### config.mk
export PLATFORM = ihp-sg13g2
export DESIGN_NAME = ff_layer_sched_flat
export DESIGN_NICKNAME = d
export VERILOG_FILES = /design/src/rtl/ff_layer_sched_if.sv /design/src/rtl/ff_layer_sched.sv /design/src/flat_wrapper.sv
export SDC_FILE = /design/constraint.sdc
export NUM_CORES = 1
export LEC_CHECK = 0
export BUFFER_PORTS_ARGS = -buffer_cell sg13g2_buf_1
export CORE_AREA = 20 20 83 86
export CTS_CLUSTER_SIZE = 4
export DETAILED_ROUTE_END_ITERATION = 6
export DIE_AREA = 0 0 103 106
export PLACE_DENSITY = 0.48
export SYNTH_ARGS = -nofsm -noshare
export SYNTH_HDL_FRONTEND = slang
export SYNTH_SLANG_ARGS = --single-unit
export TNS_END_PERCENT = 1
### constraint.sdc
create_clock -name clk -period 0.8 [get_ports clk]
set_input_delay 0.16 -clock clk [delete_from_list [all_inputs] [get_ports clk]]
set_output_delay 0.16 -clock clk [all_outputs]
set_load 0.1 [all_outputs]
### src/rtl/ff_layer_sched_if.sv
// ---------------------------------------------------------------------------
// ff_layer_sched_if
//
// Bundles the control and row-address signals of the feed-forward layer
// scheduler so the scheduler and whoever drives it share one port.
//
// Handshake: start is a request level sampled only while the scheduler is
// idle. There is no ready signal; a start seen while busy/done is dropped,
// not queued. done is a one-cycle pulse that closes the pass.
// hold is a per-cycle issue suppressor: it kills the read issue of the cycle
// in which it is high and has no other effect.
//
// Signals
//   start    master->slave  request one layer pass
//   hold     master->slave  suppress issue this cycle
//   rd_en    slave->master  act/wt/bias row read this cycle
//   rd_addr  slave->master  row index being read (CW bits)
//   wr_en    slave->master  act_out/adot_out row valid to store
//   wr_addr  slave->master  output row index (CW bits)
//   busy     slave->master  pass in progress (RUN or DRAIN)
//   done     slave->master  one-cycle completion pulse
//
// CW must match the scheduler's derived CW = max(1, clog2(n*fi/z)).
// ---------------------------------------------------------------------------
interface ff_layer_sched_if #(
  parameter int CW = 2
);
  logic          start;
  logic          hold;
  logic          rd_en;
  logic [CW-1:0] rd_addr;
  logic          wr_en;
  logic [CW-1:0] wr_addr;
  logic          busy;
  logic          done;

  modport master (
    output start,
    output hold,
    input  rd_en,
    input  rd_addr,
    input  wr_en,
    input  wr_addr,
    input  busy,
    input  done
  );

  modport slave (
    input  start,
    input  hold,
    output rd_en,
    output rd_addr,
    output wr_en,
    output wr_addr,
    output busy,
    output done
  );
endinterface

### src/rtl/ff_layer_sched.sv
// ---------------------------------------------------------------------------
// ff_layer_sched
//
// Issue scheduler for one feed-forward layer pass. A pass reads CPC = n*fi/z
// rows of activations/weights/bias, one row per non-held cycle, and emits the
// matching output-row write strobes LAT cycles later, matching the fixed
// latency of the processor set. The processor pipeline cannot stall, so a
// held cycle simply becomes a bubble that travels down the delay line.
//
// Ports
//   clk          rising-edge clock
//   reset_n      asynchronous active-low reset
//   bus          ff_layer_sched_if.slave (start/hold in, rd/wr/busy/done out)
//   o_dbg_state  current FSM state (0 IDLE, 1 RUN, 2 DRAIN, 3 DONE)
//
// Parameters
//   fi   fan-in per neuron
//   z    weights/activations consumed per cycle
//   n    neurons in the layer
//   LAT  processor set latency in cycles (>= 1)
// ---------------------------------------------------------------------------
module ff_layer_sched #(
  parameter int fi  = 32,
  parameter int z   = 512,
  parameter int n   = 64,
  parameter int LAT = 3
) (
  input  logic               clk,
  input  logic               reset_n,
  ff_layer_sched_if.slave    bus,
  output logic [1:0]         o_dbg_state
);

  localparam int CPC = (n * fi) / z;
  localparam int CW  = (CPC > 1) ? $clog2(CPC) : 1;
  localparam logic [CW-1:0] LAST = CW'(CPC - 1);

  // Reject configurations that cannot be tiled into whole rows.
  if ((z % fi) != 0 || ((n * fi) % z) != 0 || CPC < 1) begin : g_bad_cfg
    $error("ff_layer_sched: need z%%fi==0, (n*fi)%%z==0 and CPC>=1");
  end
  if (LAT < 1) begin : g_bad_lat
    $error("ff_layer_sched: LAT must be >= 1");
  end

  typedef enum logic [1:0] {
    S_IDLE  = 2'd0,
    S_RUN   = 2'd1,
    S_DRAIN = 2'd2,
    S_DONE  = 2'd3
  } state_t;

  state_t        r_state;
  state_t        w_state_nxt;
  logic [CW-1:0] r_cnt;
  logic          w_issue;
  logic          w_upstream_vld;
  logic [LAT-1:0] r_pipe_vld;
  logic [CW-1:0] r_pipe_addr [LAT];

  assign w_issue     = (r_state == S_RUN) && !bus.hold;
  assign o_dbg_state = r_state;

  // Any valid entry that has not yet reached the last stage means at least
  // one more write strobe is still on its way.
  always_comb begin
    w_upstream_vld = 1'b0;
    for (int i = 0; i < LAT - 1; i++) begin
      w_upstream_vld = w_upstream_vld | r_pipe_vld[i];
    end
  end

  // State register
  always_ff @(posedge clk or negedge reset_n) begin
    if (!reset_n) begin
      r_state <= S_IDLE;
    end else begin
      r_state <= w_state_nxt;
    end
  end

  // Next-state logic
  always_comb begin
    w_state_nxt = r_state;
    unique case (r_state)
      S_IDLE:  if (bus.start) w_state_nxt = S_RUN;
      S_RUN:   if (w_issue && (r_cnt == LAST)) w_state_nxt = S_DRAIN;
      // Leave DRAIN on the edge that retires the final write strobe.
      S_DRAIN: if (!w_upstream_vld) w_state_nxt = S_DONE;
      S_DONE:  w_state_nxt = S_IDLE;
      default: w_state_nxt = S_IDLE;
    endcase
  end

  // Output decode
  always_comb begin
    bus.rd_en = 1'b0;
    bus.busy  = 1'b0;
    bus.done  = 1'b0;
    unique case (r_state)
      S_RUN: begin
        bus.rd_en = !bus.hold;
        bus.busy  = 1'b1;
      end
      S_DRAIN: bus.busy = 1'b1;
      S_DONE:  bus.done = 1'b1;
      default: ;
    endcase
  end

  // Issue counter: cleared on acceptance, saturates at the last row so a
  // pass can never re-issue row 0.
  always_ff @(posedge clk or negedge reset_n) begin
    if (!reset_n) begin
      r_cnt <= '0;
    end else if ((r_state == S_IDLE) && bus.start) begin
      r_cnt <= '0;
    end else if (w_issue && (r_cnt != LAST)) begin
      r_cnt <= r_cnt + 1'b1;
    end
  end

  assign bus.rd_addr = r_cnt;

  // Valid/address delay line mirroring the processor set latency.
  always_ff @(posedge clk or negedge reset_n) begin
    if (!reset_n) begin
      r_pipe_vld <= '0;
      for (int i = 0; i < LAT; i++) begin
        r_pipe_addr[i] <= '0;
      end
    end else begin
      for (int i = LAT - 1; i > 0; i--) begin
        r_pipe_vld[i]  <= r_pipe_vld[i-1];
        r_pipe_addr[i] <= r_pipe_addr[i-1];
      end
      r_pipe_vld[0]  <= w_issue;
      r_pipe_addr[0] <= r_cnt;
    end
  end

  assign bus.wr_en   = r_pipe_vld[LAT-1];
  assign bus.wr_addr = r_pipe_addr[LAT-1];

endmodule

### src/flat_wrapper.sv
// flat-port wrapper written by rule: the top's interface ports become plain ports
module ff_layer_sched_flat 
#(
  parameter int fi  = 32,
  parameter int z   = 512,
  parameter int n   = 64,
  parameter int LAT = 3
)
  (clk, reset_n, o_dbg_state, bus_start, bus_hold, bus_rd_en, bus_rd_addr, bus_wr_en, bus_wr_addr, bus_busy, bus_done);
  ff_layer_sched_if #(.CW(2)) bus_i ();
  input  logic clk;
  input  logic reset_n;
  output logic [1:0] o_dbg_state;
  input wire logic [$bits(bus_i.start)-1:0] bus_start;
  input wire logic [$bits(bus_i.hold)-1:0] bus_hold;
  output wire logic [$bits(bus_i.rd_en)-1:0] bus_rd_en;
  output wire logic [$bits(bus_i.rd_addr)-1:0] bus_rd_addr;
  output wire logic [$bits(bus_i.wr_en)-1:0] bus_wr_en;
  output wire logic [$bits(bus_i.wr_addr)-1:0] bus_wr_addr;
  output wire logic [$bits(bus_i.busy)-1:0] bus_busy;
  output wire logic [$bits(bus_i.done)-1:0] bus_done;
  assign bus_i.start = bus_start;
  assign bus_i.hold = bus_hold;
  assign bus_rd_en = bus_i.rd_en;
  assign bus_rd_addr = bus_i.rd_addr;
  assign bus_wr_en = bus_i.wr_en;
  assign bus_wr_addr = bus_i.wr_addr;
  assign bus_busy = bus_i.busy;
  assign bus_done = bus_i.done;
  ff_layer_sched #(.fi(fi), .z(z), .n(n), .LAT(LAT)) u_core (.clk(clk), .reset_n(reset_n), .bus(bus_i), .o_dbg_state(o_dbg_state));
endmodule
## Word level (Yosys, flattened, before mapping)

Cells that the tools add are included.

- Register bits after elaboration: 13
- Output and inout bits: 10
- Bits of input ports: 4
- Logic and storage cells: 34

- Bitwise operators: 1
- Muxes and demuxes: 9
- Reduce and logical (&&, ||, !) cells: 9
- Add/sub/neg operators: 1
- Eq/ne operators: 8

Operators with widths:

| operator | number |
|---|---|
| $mux 2 | 5 |
| $ne 2x2->1 const B | 4 |
| $pmux 2 s4 | 1 |
| $eq 2x2->1 const B | 3 |
| $logic_and 1x1->1 | 4 |
| $mux 1 | 3 |
| $reduce_and 3->1 | 1 |
| $add 2x1->2 const B | 1 |
| $eq 2x1->1 const B | 1 |
| $logic_not 2->1 | 1 |
| $reduce_bool 2->1 | 1 |
| $reduce_or 2->1 | 1 |
| $logic_not 1->1 | 1 |
| $or 1x1->1 | 1 |

## Depth between registers and ports, before layout

Gate-level depths: netlist of run 1.

- Depth in word-level cells: 5
- Gate-level depth with buffers: 3
- Gate-level depth less buffers: 3

## Worst setup path before layout of run 1

OpenSTA, ideal clock, no wires.

- Path kind: register to output
- From: reg u_core.r_state[1] (netlist: u_core.o_dbg_state[1])
- To: out bus_busy
- Path buffers: 0
- Setup slack: -514 ps
- Stages on the path, launching flop included: 3
- Arrival time: 1154 ps
- Cell sequence: dfrbpq_1 nand2b_2 nand2_1

- Cells in the longest elaborated chain, start to end: 3
- Elaborated cells on any way between the ends: 4
- Those cells by class: eq/ne (2); mux (1); reduce/logical (1)

RTL lines:

| what | line | text |
|---|---|---|
| start, declared | ff_layer_sched.sv:53 | `state_t r_state;` |
| start signal, assigned | ff_layer_sched.sv:78 | `r_state <= w_state_nxt;` |
| $eq 2x2->1 or $eq 2x1->1 (tied branches) | ff_layer_sched.sv:100 | `unique case (r_state)` |
| $reduce_or 2->1 (no source line) (*) | n/a |  |
| $mux 1 (*) | ff_layer_sched.sv:100 |  |
| end, declared | flat_wrapper.sv:20 | `output wire logic [$bits(bus_i.busy)-1:0] bus_busy;` |

Mark *: on every way between the ends. The rest lies on a longest branch, timed or not.

## Final worst setup path of run 1

- From: reg u_core.r_state[1] (netlist: u_core.o_dbg_state[1])
- To: out bus_rd_en

- Cells in the longest elaborated chain, start to end: 2

RTL lines:

| what | line | text |
|---|---|---|
| $eq 2x1->1 | ff_layer_sched.sv:100 |  |
| $mux 1 | ff_layer_sched.sv:100 |  |
| end, declared | flat_wrapper.sv:16 | `output wire logic [$bits(bus_i.rd_en)-1:0] bus_rd_en;` |

Every way passes these cells.

==> metrics.md, run 1 <==
| Metric | Value |
|---|---|
| WS Path Type | reg -> out |
| Row count | 16 |
| Hold Crit Depth | 0 |
| Post-route DRC | 0 |
| R2R Setup Slk | 0.04 ns |
| Syn Nets | 41 |
| Pin count of the biggest net entering global routing | 9 |
| DRT antenna net count | 0 |
| Final setup violation count | 4 |
| Failing checks | negative setup slack |
| TritonCTS buffer count | 3 |
| Status | finished, violations left |
| P per Cell Area | around 2500 nW/um2 |
| Critical Path AT | 0.73 ns |
| Die Span Y | 106 um |
| Diodes inserted | 0 |
| Worst hold path type | reg -> reg |
| Hold Crit Start | u_core.r_pipe_addr[4] |
| Setup WS post-layout | -0.0939 ns |
| Vias in the first global route | 356 |
| FF-to-FF Start | u_core.o_dbg_state[1] |
| Endpoint type of the worst setup path | output port |
| Gr usage total | 1.99% |
| Worst Hold End | u_core.r_pipe_addr[2] |
| Initial Util | a little under a quarter |
| First-pass GRT wire length | 2250 um |
| MaxCap Viol Count | 0 |
| Distinct cells, synth | 16 |
| FF-to-FF path depth | 5 |
| Fin Clk Skew | around 0.0009 ns |
| DR vias | 320 |
| Max transition margin | about 93% |
| CTS max path bufs | 2 |
| Crit Path Max Fanout | 2 |
| RSZ-0062 raised after global routing | true |
| PortBufs | 13 |
| R2r endpoint | u_core.bus.rd_addr[0] |
| Fin. max-slew vios | 0 |
| Worst vdd ir | 0.00758 V |
| Startpoint Class | flip-flop |
| IO Count | 14 |
| Gpl congestion | 0.478 |
| Clock sink total | 13 |
| Worst-skew pair later-pin latency | 0.17 ns |
| H-tree level count | 1 |
| Avg WL per Cell | about 23 um |
| TritonCTS clock tree | built |
| Worst setup path startpoint | u_core.o_dbg_state[1] |
| Worst hold slack | 0.204 ns |
| Die ar. | 10900 um2 |
| Hold Buf Count CTS | 0 |
| Max-fanout violation count | 0 |
| Final hold vios | 0 |
| Initial antenna violation count | 0 |
| LEAKAGE | 168 nW |
| Via-to-Cell Ratio | just over 5 |
| Tap cells | 0 |
| CORE AREA | 3770 um2 |
| Drt total wl | around 1400 um |
| DP HPWL | 1070 um |
| F_max | approximately 1100 MHz |
| CP required | between 0.6 and 0.7 ns |
| #FFs+latches synth | 13 |
| Util after Layout | 32.3% |
| Min Tclk post-route | 0.894 ns |
| Cell Area, Synth | 855 um2 |
| Share of cells above drive strength 1 | 40.3% |
| Worst Max-Slew Pin Slew | 0.179 ns |
| Layout area overhead | 42.7% |
| Commonest non-fill, non-tap cell in the layout | dfrbpq_1 |
| Total number of yosys warnings | 1 |
| Clock-pin slew on the worst setup and hold paths | approximately 0.070 ns |
| Most frequent cells in the layout | 9 x dfrbpq_1, 8 x buf_1, 7 x buf_2, 5 x buf_8, 5 x buf_4 |
| Fin crit share | 112% |
| Sequential share of the synthesized area | 74.5% |
| Die width | 103 um |
| Cells after Synth | 37 |
| Root Driver | buf_2 |
| Mean post-synth cell area | roughly 23 um2 |
| Drt first pass iters | 2 |
| Grt ovf | 0 |
| Final nets | 67 |
| Initial DRC Count | 12 |
[report_power, final]
| group | switching, W | total (W) | internal (W) |
|---|---|---|---|
| combinational | 0.000940 | 0.00145 | 0.000511 |
| sequential | 0.0000878 | 0.00135 | 0.00127 |
| clock | 0.000128 | 0.000207 | 0.0000791 |
| total | 0.00116 | 0.00301 | 0.00186 |
[synth_stat cells, drive strengths merged]
master   n  share of area (%)
nor2     1               0.85
or3      1                1.5
nand3b   1                1.5
o21ai    2                2.1
or2      1                1.1
buf      2                1.7
nor2b    3                3.2
a21oi    3                3.2
nand2    1               0.85
nand2b   3                3.8
and2     1                1.1
inv      3                1.9
a22oi    1                1.3
a21o     1                1.5
dfrbpq  13                 75
[cell families after synthesis]
kind of cell | share of synthesized area, %
flip-flops | 74.5
buffers and inverters | 3.61
AO/OA/AOI/OAI | 8.06
AND/OR/NAND/NOR | 13.8
[state kept, by name (all words and copies together) (netlist names)]
| register | count |
|---|---|
| u_core.r_pipe_addr | 4 |
| u_core.r_pipe_vld | 3 |
| u_core.bus.rd_addr | 2 |
| u_core.bus.wr_addr | 2 |
| u_core.o_dbg_state | 2 |
[metal layers]
metal	vias to the layer above	wire (um)	share of wire, %	GRT usage [%]
Metal3	0	705	49	3.62
Metal2	140	726	51	4.46
Metal4	0	0	0	0
Metal1	180	-	-	-
Metal5	-	0	0	0
[worst max-delay path, stage by stage, from the launching register on]
cell	delay [ns]
dfrbpq_2	0.20
nand2b_2	0.10
or2_1	0.14
inv_4	0.04
buf_16	0.08
[repair_timing]
item,in CTS,in global routing
setup buffers,6,1
resized for setup,2,2
setup endpoints to repair,3,7
pin swaps,2,1
[worst max-delay path by stage]
stage / end / depth (start not counted) / slack [ns]
3_3_place_gp: bus_rd_en / 4 / 0.06
2_1_floorplan: bus_busy / 2 / -0.13
5_1_grt: bus_rd_en / 4 / -0.14
3_5_place_dp: bus_rd_en / 4 / 0.04
4_1_cts: bus_rd_en / 4 / -0.11
6_report: bus_rd_en / 4 / -0.09
[through the flow]
step	TNS (ns)	std cells	total power, W	instance area (um2)	setup WS, ns
after CTS	-0.282	61	0.00302	1210	-0.108
after floorplan	-0.453	37	0.00228	871	-0.131
after detailed placement	0	51	0.00274	1110	0.0444
final	-0.236	62	0.00301	1220	-0.0939
after global routing	-0.459	62	0.00314	1220	-0.142
after global placement	0	51	0.00273	1110	0.0563
[final cells by class]
class | count | area, um2
fillers | 248 | 2550
flip-flops and latches | 13 | 644
repair buffers | 23 | 330
multi-input cells | 19 | 191
clock buffers | 3 | 27.2
inverters | 3 | 21.8
clock inverters | 1 | 5.44
Note: power is estimated with default switching activity, not from simulation.
==> inputs of run 2 (changes only) <==
BUFFER_PORTS_ARGS = not set   (was -buffer_cell sg13g2_buf_1)
DONT_BUFFER_PORTS = 1   (was not set)
PLACE_DENSITY = 0.44   (was 0.48)
==> run 2 against run 1 <==
  * The flow still finishes with violations (negative setup slack)
  * Clock skew up 0.0035 ns
  * Critical path depth is 1 lower
  * Via count fell by 9.1%
  * Worst hold slack got worse by 0.12 ns
  * Routed wire length decreased by 4.3%
  * Power down 3.0%
  * Worst setup slack barely moved
  * Critical endpoint unchanged
==> metrics.md, run 2 (synthesis results as in run 1) <==
| Metric | Value |
|---|---|
| Root Driver | buf_2 |
| Worst-skew pair later-pin latency | 0.17 ns |
| CP bufs+invs | 1 |
| Clock group share of total power | 7.0% |
| Endpoint type of the worst setup path | output port |
| Initial DRC Count | 14 |
| Share of cells above drive strength 1 | 41.5% |
| Clock-pin slew on the worst setup and hold paths | 0.07 ns |
| WS Path Type | reg -> out |
| Die ar. | 10900 um2 |
| Final hold vios | 0 |
| Vias in the first global route | 320 |
| Top reg by flops | u_core.r_pipe_addr |
| Pin count of the biggest net entering global routing | 14 |
| Fin. max-slew vios | 0 |
| Gr usage total | 2.02% |
| Avg WL per Cell | 25.9 um |
| Metal4 WL | 0 um |
| Failing checks | negative setup slack |
| Dpl ws | 0.0763 ns |
| Grt ovf | 0 |
| Final nets | 58 |
| Comb power frac | 46.6% |
| Number of flip-flops in the largest register | 4 |
| Worst Max-Slew Pin Slew | 0.117 ns |
| Commonest non-fill, non-tap cell in the layout | dfrbpq_1 |
| Max stage delay on crit path | 0.20 ns |
| Fin cells | 53 |
| LEAKAGE | 174 nW |
| Tap cells | 0 |
| P_sw | 0.00113 W |
| Initial antenna violation count | 0 |
| Worst hold slack | approximately 0.08 ns |
| Routed Metal3 length | a little under 800 um |
| Min Tclk post-route | 0.894 ns |
| First-pass GRT wire length | 2160 um |
| Drt total wl | 1370 um |
| Max-fanout violation count | 0 |
| Worst vdd ir | roughly 0.0093 V |
| Setup WS post-layout | -0.0942 ns |
| Hold Buf Count CTS | 0 |
| Critical-path cell list | nand2b_2 -> or2_1 -> inv_4 |
| Worst hold path type | in -> async |
| CP required | ~0.64 ns |
| Initial Util | approximately 23% |
| TritonCTS buffer count | 3 |
| Most frequent cells in the layout | 9 x dfrbpq_1, 5 x buf_2, 5 x buf_8, 4 x buf_4, 4 x dfrbpq_2 |
| Via-to-Cell Ratio | around 5.5 |
| TritonCTS clock tree | built |
| Clock sink total | 13 |
| Diodes inserted | 0 |
| Sw Ratio | 38.8% |
| Status | finished, violations left |
| Drt first pass iters | 4 |
| Gpl congestion | 0.532 |
| Power share of the sequential group | a little under half |
| Row count | 16 |
| Die Span Y | between 100 and 150 um |
| Fin Clk Skew | 0.00436 ns |
| CP max stage cell | dfrbpq_2 |
| Max transition margin | 95.3% |
| WL Metal2 | 580 um |
| Crit Path Max Fanout | 3 |
| DR vias | approximately 290 |
| Critical path's top delay family | simple AND/OR/NAND/NOR gates |
| Placed Instances | 46 |
| Startpoint Class | flip-flop |
| CTS max path bufs | 2 |
| Final setup violation count | 3 |
| P per Cell Area | 2630 nW/um2 |
| Internal power | 0.00179 W |
| Die width | 103 um |
| PortBufs | 0 |
| CORE AREA | 3770 um2 |
| H-tree level count | 1 |
| MaxCap Viol Count | 0 |
| RSZ-0062 raised after global routing | true |
| DRT antenna net count | 0 |
| Layout area overhead | 29.9% |
| DP HPWL | 1010 um |
| Largest regs | u_core.r_pipe_addr: 4 flops, u_core.r_pipe_vld: 3 flops |
| Fin crit share | 112% |
| IO Count | 14 |
| Critical Path AT | 0.73 ns |
| Post-route DRC | 0 |
| F_max | between 1000 and 1500 MHz |
run 2: final timing paths:
kind | start | slack, ns | to | depth (start not counted)
worst max-delay path | u_core.o_dbg_state[1] | -0.09 | bus_rd_en | 3
worst min-delay path | reset_n | 0.08 | u_core.r_pipe_addr[5] | 0
worst max register to register | u_core.o_dbg_state[0] | 0.07 | u_core.bus.rd_addr[0] | 4
worst min register to register | u_core.r_pipe_addr[3] | 0.20 | u_core.bus.wr_addr[1] | 0
max in group asynchronous | reset_n | 0.70 | u_core.o_dbg_state[0] | 0
min in group clk | bus_hold | 0.15 | u_core.o_dbg_state[1] | 2
run 2: routing by layer:
metal | global-route usage (%) | vias up | share of wire, %
Metal5 | 0 | - | 0
Metal4 | 0 | 0 | 0
Metal3 | 4.11 | 0 | 58
Metal2 | 3.91 | 130 | 42
Metal1 | - | 161 | -
run 2: worst register-to-register path, stage delays in order (launching register included):
cell and delay [ns]:
dfrbpq_2 0.24, buf_1 0.12, nor2b_1 0.11, a21o_1 0.11, a22oi_1 0.05
run 2: area by class of cell:
class | count | area (um2)
clock buffers | 3 | 27.2
clock inverters | 1 | 5.44
fillers | 252 | 2660
flip-flops and latches | 13 | 644
repair buffers | 14 | 216
inverters | 3 | 21.8
multi-input cells | 19 | 196
run 2: repair_timing:
item                                    4_1_cts  5_1_grt
endpoints found under the setup margin        4        4
setup buffers                                 2        1
resized for setup                             2        2
pin swaps                                     1        1
run 2: power by group through the flow:
stage | registers, W | logic [W] | clock network (W)
finish | 0.00136 | 0.00136 | 0.000203
global route | 0.00138 | 0.00143 | 0.000238
CTS | 0.00136 | 0.00135 | 0.000214
detailed placement | 0.00138 | 0.00131 | 0
global placement | 0.00138 | 0.00132 | 0
floorplan | 0.00171 | 0.000572 | 0
run 2: stage by stage:
stage          total power [W]  utilization, %  TNS (ns)  instance area [um2]
2_1_floorplan          0.00228               -    -0.453                  871
3_3_place_gp           0.00269            27.5         0                 1040
3_5_place_dp           0.00269            27.5         0                 1040
4_1_cts                0.00293            29.0    -0.307                 1100
5_1_grt                0.00304            29.4    -0.445                 1110
6_report               0.00292            29.4    -0.237                 1110
==> inputs of run 3 (changes only) <==
==> constraint.sdc (replaced) <==
create_clock -name clk -period 0.8 [get_ports clk]
set_input_delay 0.04 -clock clk [delete_from_list [all_inputs] [get_ports clk]]
set_output_delay 0.04 -clock clk [all_outputs]
set_load 0.1 [all_outputs]
==> run 3 against run 2 <==
  * The run now ends clean
  * Largest power group is now combinational cells
  * Maximum frequency up 14%
  * Critical path depth rose by 1
  * Power is 0.74% lower
==> metrics.md, run 3 (synthesis results as in run 1) <==
| Metric | Value |
|---|---|
| Most frequent cells in the layout | 9 x dfrbpq_1, 8 x buf_2, 6 x buf_1, 4 x buf_4, 4 x dfrbpq_2 |
| Initial DRC Count | 13 |
| Share of cells above drive strength 1 | 37.9% |
| Util after Layout | 30.3% |
| Drt total wl | 1420 um |
| Finished layout cell area | 1140 um2 |
| TritonCTS buffer count | 3 |
| Routed Metal3 length | 817 um |
| MaxCap Viol Count | 0 |
| Initial Util | 22.6% |
| Drt first pass iters | 2 |
| Via-to-Cell Ratio | 5.41 |
| Commonest non-fill, non-tap cell in the layout | dfrbpq_1 |
| Max-fanout violation count | 0 |
| Fin crit share | 98.2% |
| Final Total Pwr | 0.00290 W |
| Crit Path Max Fanout | 2 |
| PortBufs | 0 |
| Post-route DRC | 0 |
| Number of flip-flops in the largest register | 4 |
| Avg WL per Cell | 24.4 um |
| LEAKAGE | 173 nW |
| DP HPWL | 1000 um |
| Die ar. | 10900 um2 |
| Row count | 16 |
| Setup TNS | 0 ns |
| Worst-skew pair later-pin latency | 0.17 ns |
| Worst Max-Slew Pin Slew | 0.215 ns |
| Endpoint type of the worst setup path | output port |
| Grt ovf | 0 |
| Critical Path AT | 0.75 ns |
| Gpl congestion | 0.536 |
| F_max | approximately 1300 MHz |
| CORE AREA | 3770 um2 |
| Fin. max-slew vios | 0 |
| Largest regs | u_core.r_pipe_addr: 4 flops, u_core.r_pipe_vld: 3 flops |
| First-pass GRT wire length | ~2200 um |
| Worst hold path type | in -> reg |
| Initial antenna violation count | 0 |
| Metal4 WL | 10 um |
| DR vias | 314 |
| Die Span Y | 106 um |
| TritonCTS clock tree | built |
| WL Metal2 | 588 um |
| Register area | 644 um2 |
| Area of the multi-input gates | 191 um2 |
| IO Count | 14 |
| Startpoint Class | flip-flop |
| Clock sink total | 13 |
| Worst vdd ir | 0.00839 V |
| Root Driver | buf_2 |
| Top reg by flops | u_core.r_pipe_addr |
| Final nets | 63 |
| Gr usage total | ~2% |
| Tap cells | 0 |
| Final hold vios | 0 |
| Clock-pin slew on the worst setup and hold paths | 0.07 ns |
| Min Tclk post-route | 0.786 ns |
| Fin Clk Skew | 0.00355 ns |
| Max transition margin | 91.4% |
| RSZ-0062 raised after global routing | true |
| WS Path Type | reg -> out |
| CTS max path bufs | 2 |
| Pin count of the biggest net entering global routing | 14 |
| Placed Instances | 45 |
| Final setup violation count | 0 |
| CP required | 0.76 ns |
| H-tree level count | 1 |
| Post-CTS Resized | 0 |
| DRT antenna net count | 0 |
| Fillers | 249 |
| DP Area | between 1000 and 1500 um2 |
| Vias in the first global route | approximately 330 |
| Diodes inserted | 0 |
| P per Cell Area | 2530 nW/um2 |
| Layout area overhead | 34.0% |
| Status | finished clean |
| Die width | 103 um |
| Fin cells | 58 |
==> run 3: worst paths after layout <==
path	from	to	slack, ns	depth (start not counted)
setup / recovery	u_core.o_dbg_state[1]	bus_rd_en	0.01	4
hold / removal	bus_hold	u_core.bus.rd_addr[1]	0.04	3
setup reg to reg	u_core.o_dbg_state[1]	u_core.o_dbg_state[0]	0.04	5
hold reg to reg	u_core.r_pipe_addr[3]	u_core.bus.wr_addr[1]	0.20	0
max in group asynchronous	reset_n	u_core.bus.wr_addr[0]	0.19	2
min in group asynchronous	reset_n	u_core.r_pipe_addr[4]	0.51	2
==> run 3: layer usage <==
metal / vias to the layer above / track usage [%] / share of wire [%]
Metal5: - / 0 / 0
Metal4: 0 / 0 / 0.71
Metal3: 5 / 4.08 / 58
Metal1: 171 / - / -
Metal2: 138 / 3.86 / 42
==> run 3: per-stage QoR <==
stage	hold WS, ns	worst slack (ns)
floorplan	0.137	-0.0806
global placement	0.144	0.125
detailed placement	0.145	0.104
CTS	0.0170	-0.00111
global route	0.0230	-0.0454
finish	0.0350	0.0144
==> run 3: worst max-delay path, cell delays in order (launching register included) <==
cell and delay, ns:
dfrbpq_2 0.20, nand2b_2 0.10, or2_1 0.14, inv_4 0.05, buf_16 0.08
==> run 3: final cells by class <==
class	instances	share of cell area [%]
Multi-Input combinational cell	19	16.6
Clock inverter	1	0.475
Sequential cell	13	56.3
Clock buffer	3	2.38
Timing Repair Buffer	19	22.3
Inverter	3	1.90
==> run 3: power breakdown <==
part	total (W)	switching (W)	internal, W
Clock	0.000205	0.000126	0.0000791
Combinational	0.00135	0.000938	0.000415
Sequential	0.00134	0.0000762	0.00127
Total	0.00290	0.00114	0.00176
==> run 3: what timing repair did <==
action | CTS | global route
hold endpoints to repair | 13 | 0
setup buffers | 6 | 0
pin swaps | 1 | 1
hold buffers | 1 | 0
setup endpoints to repair | 1 | 3
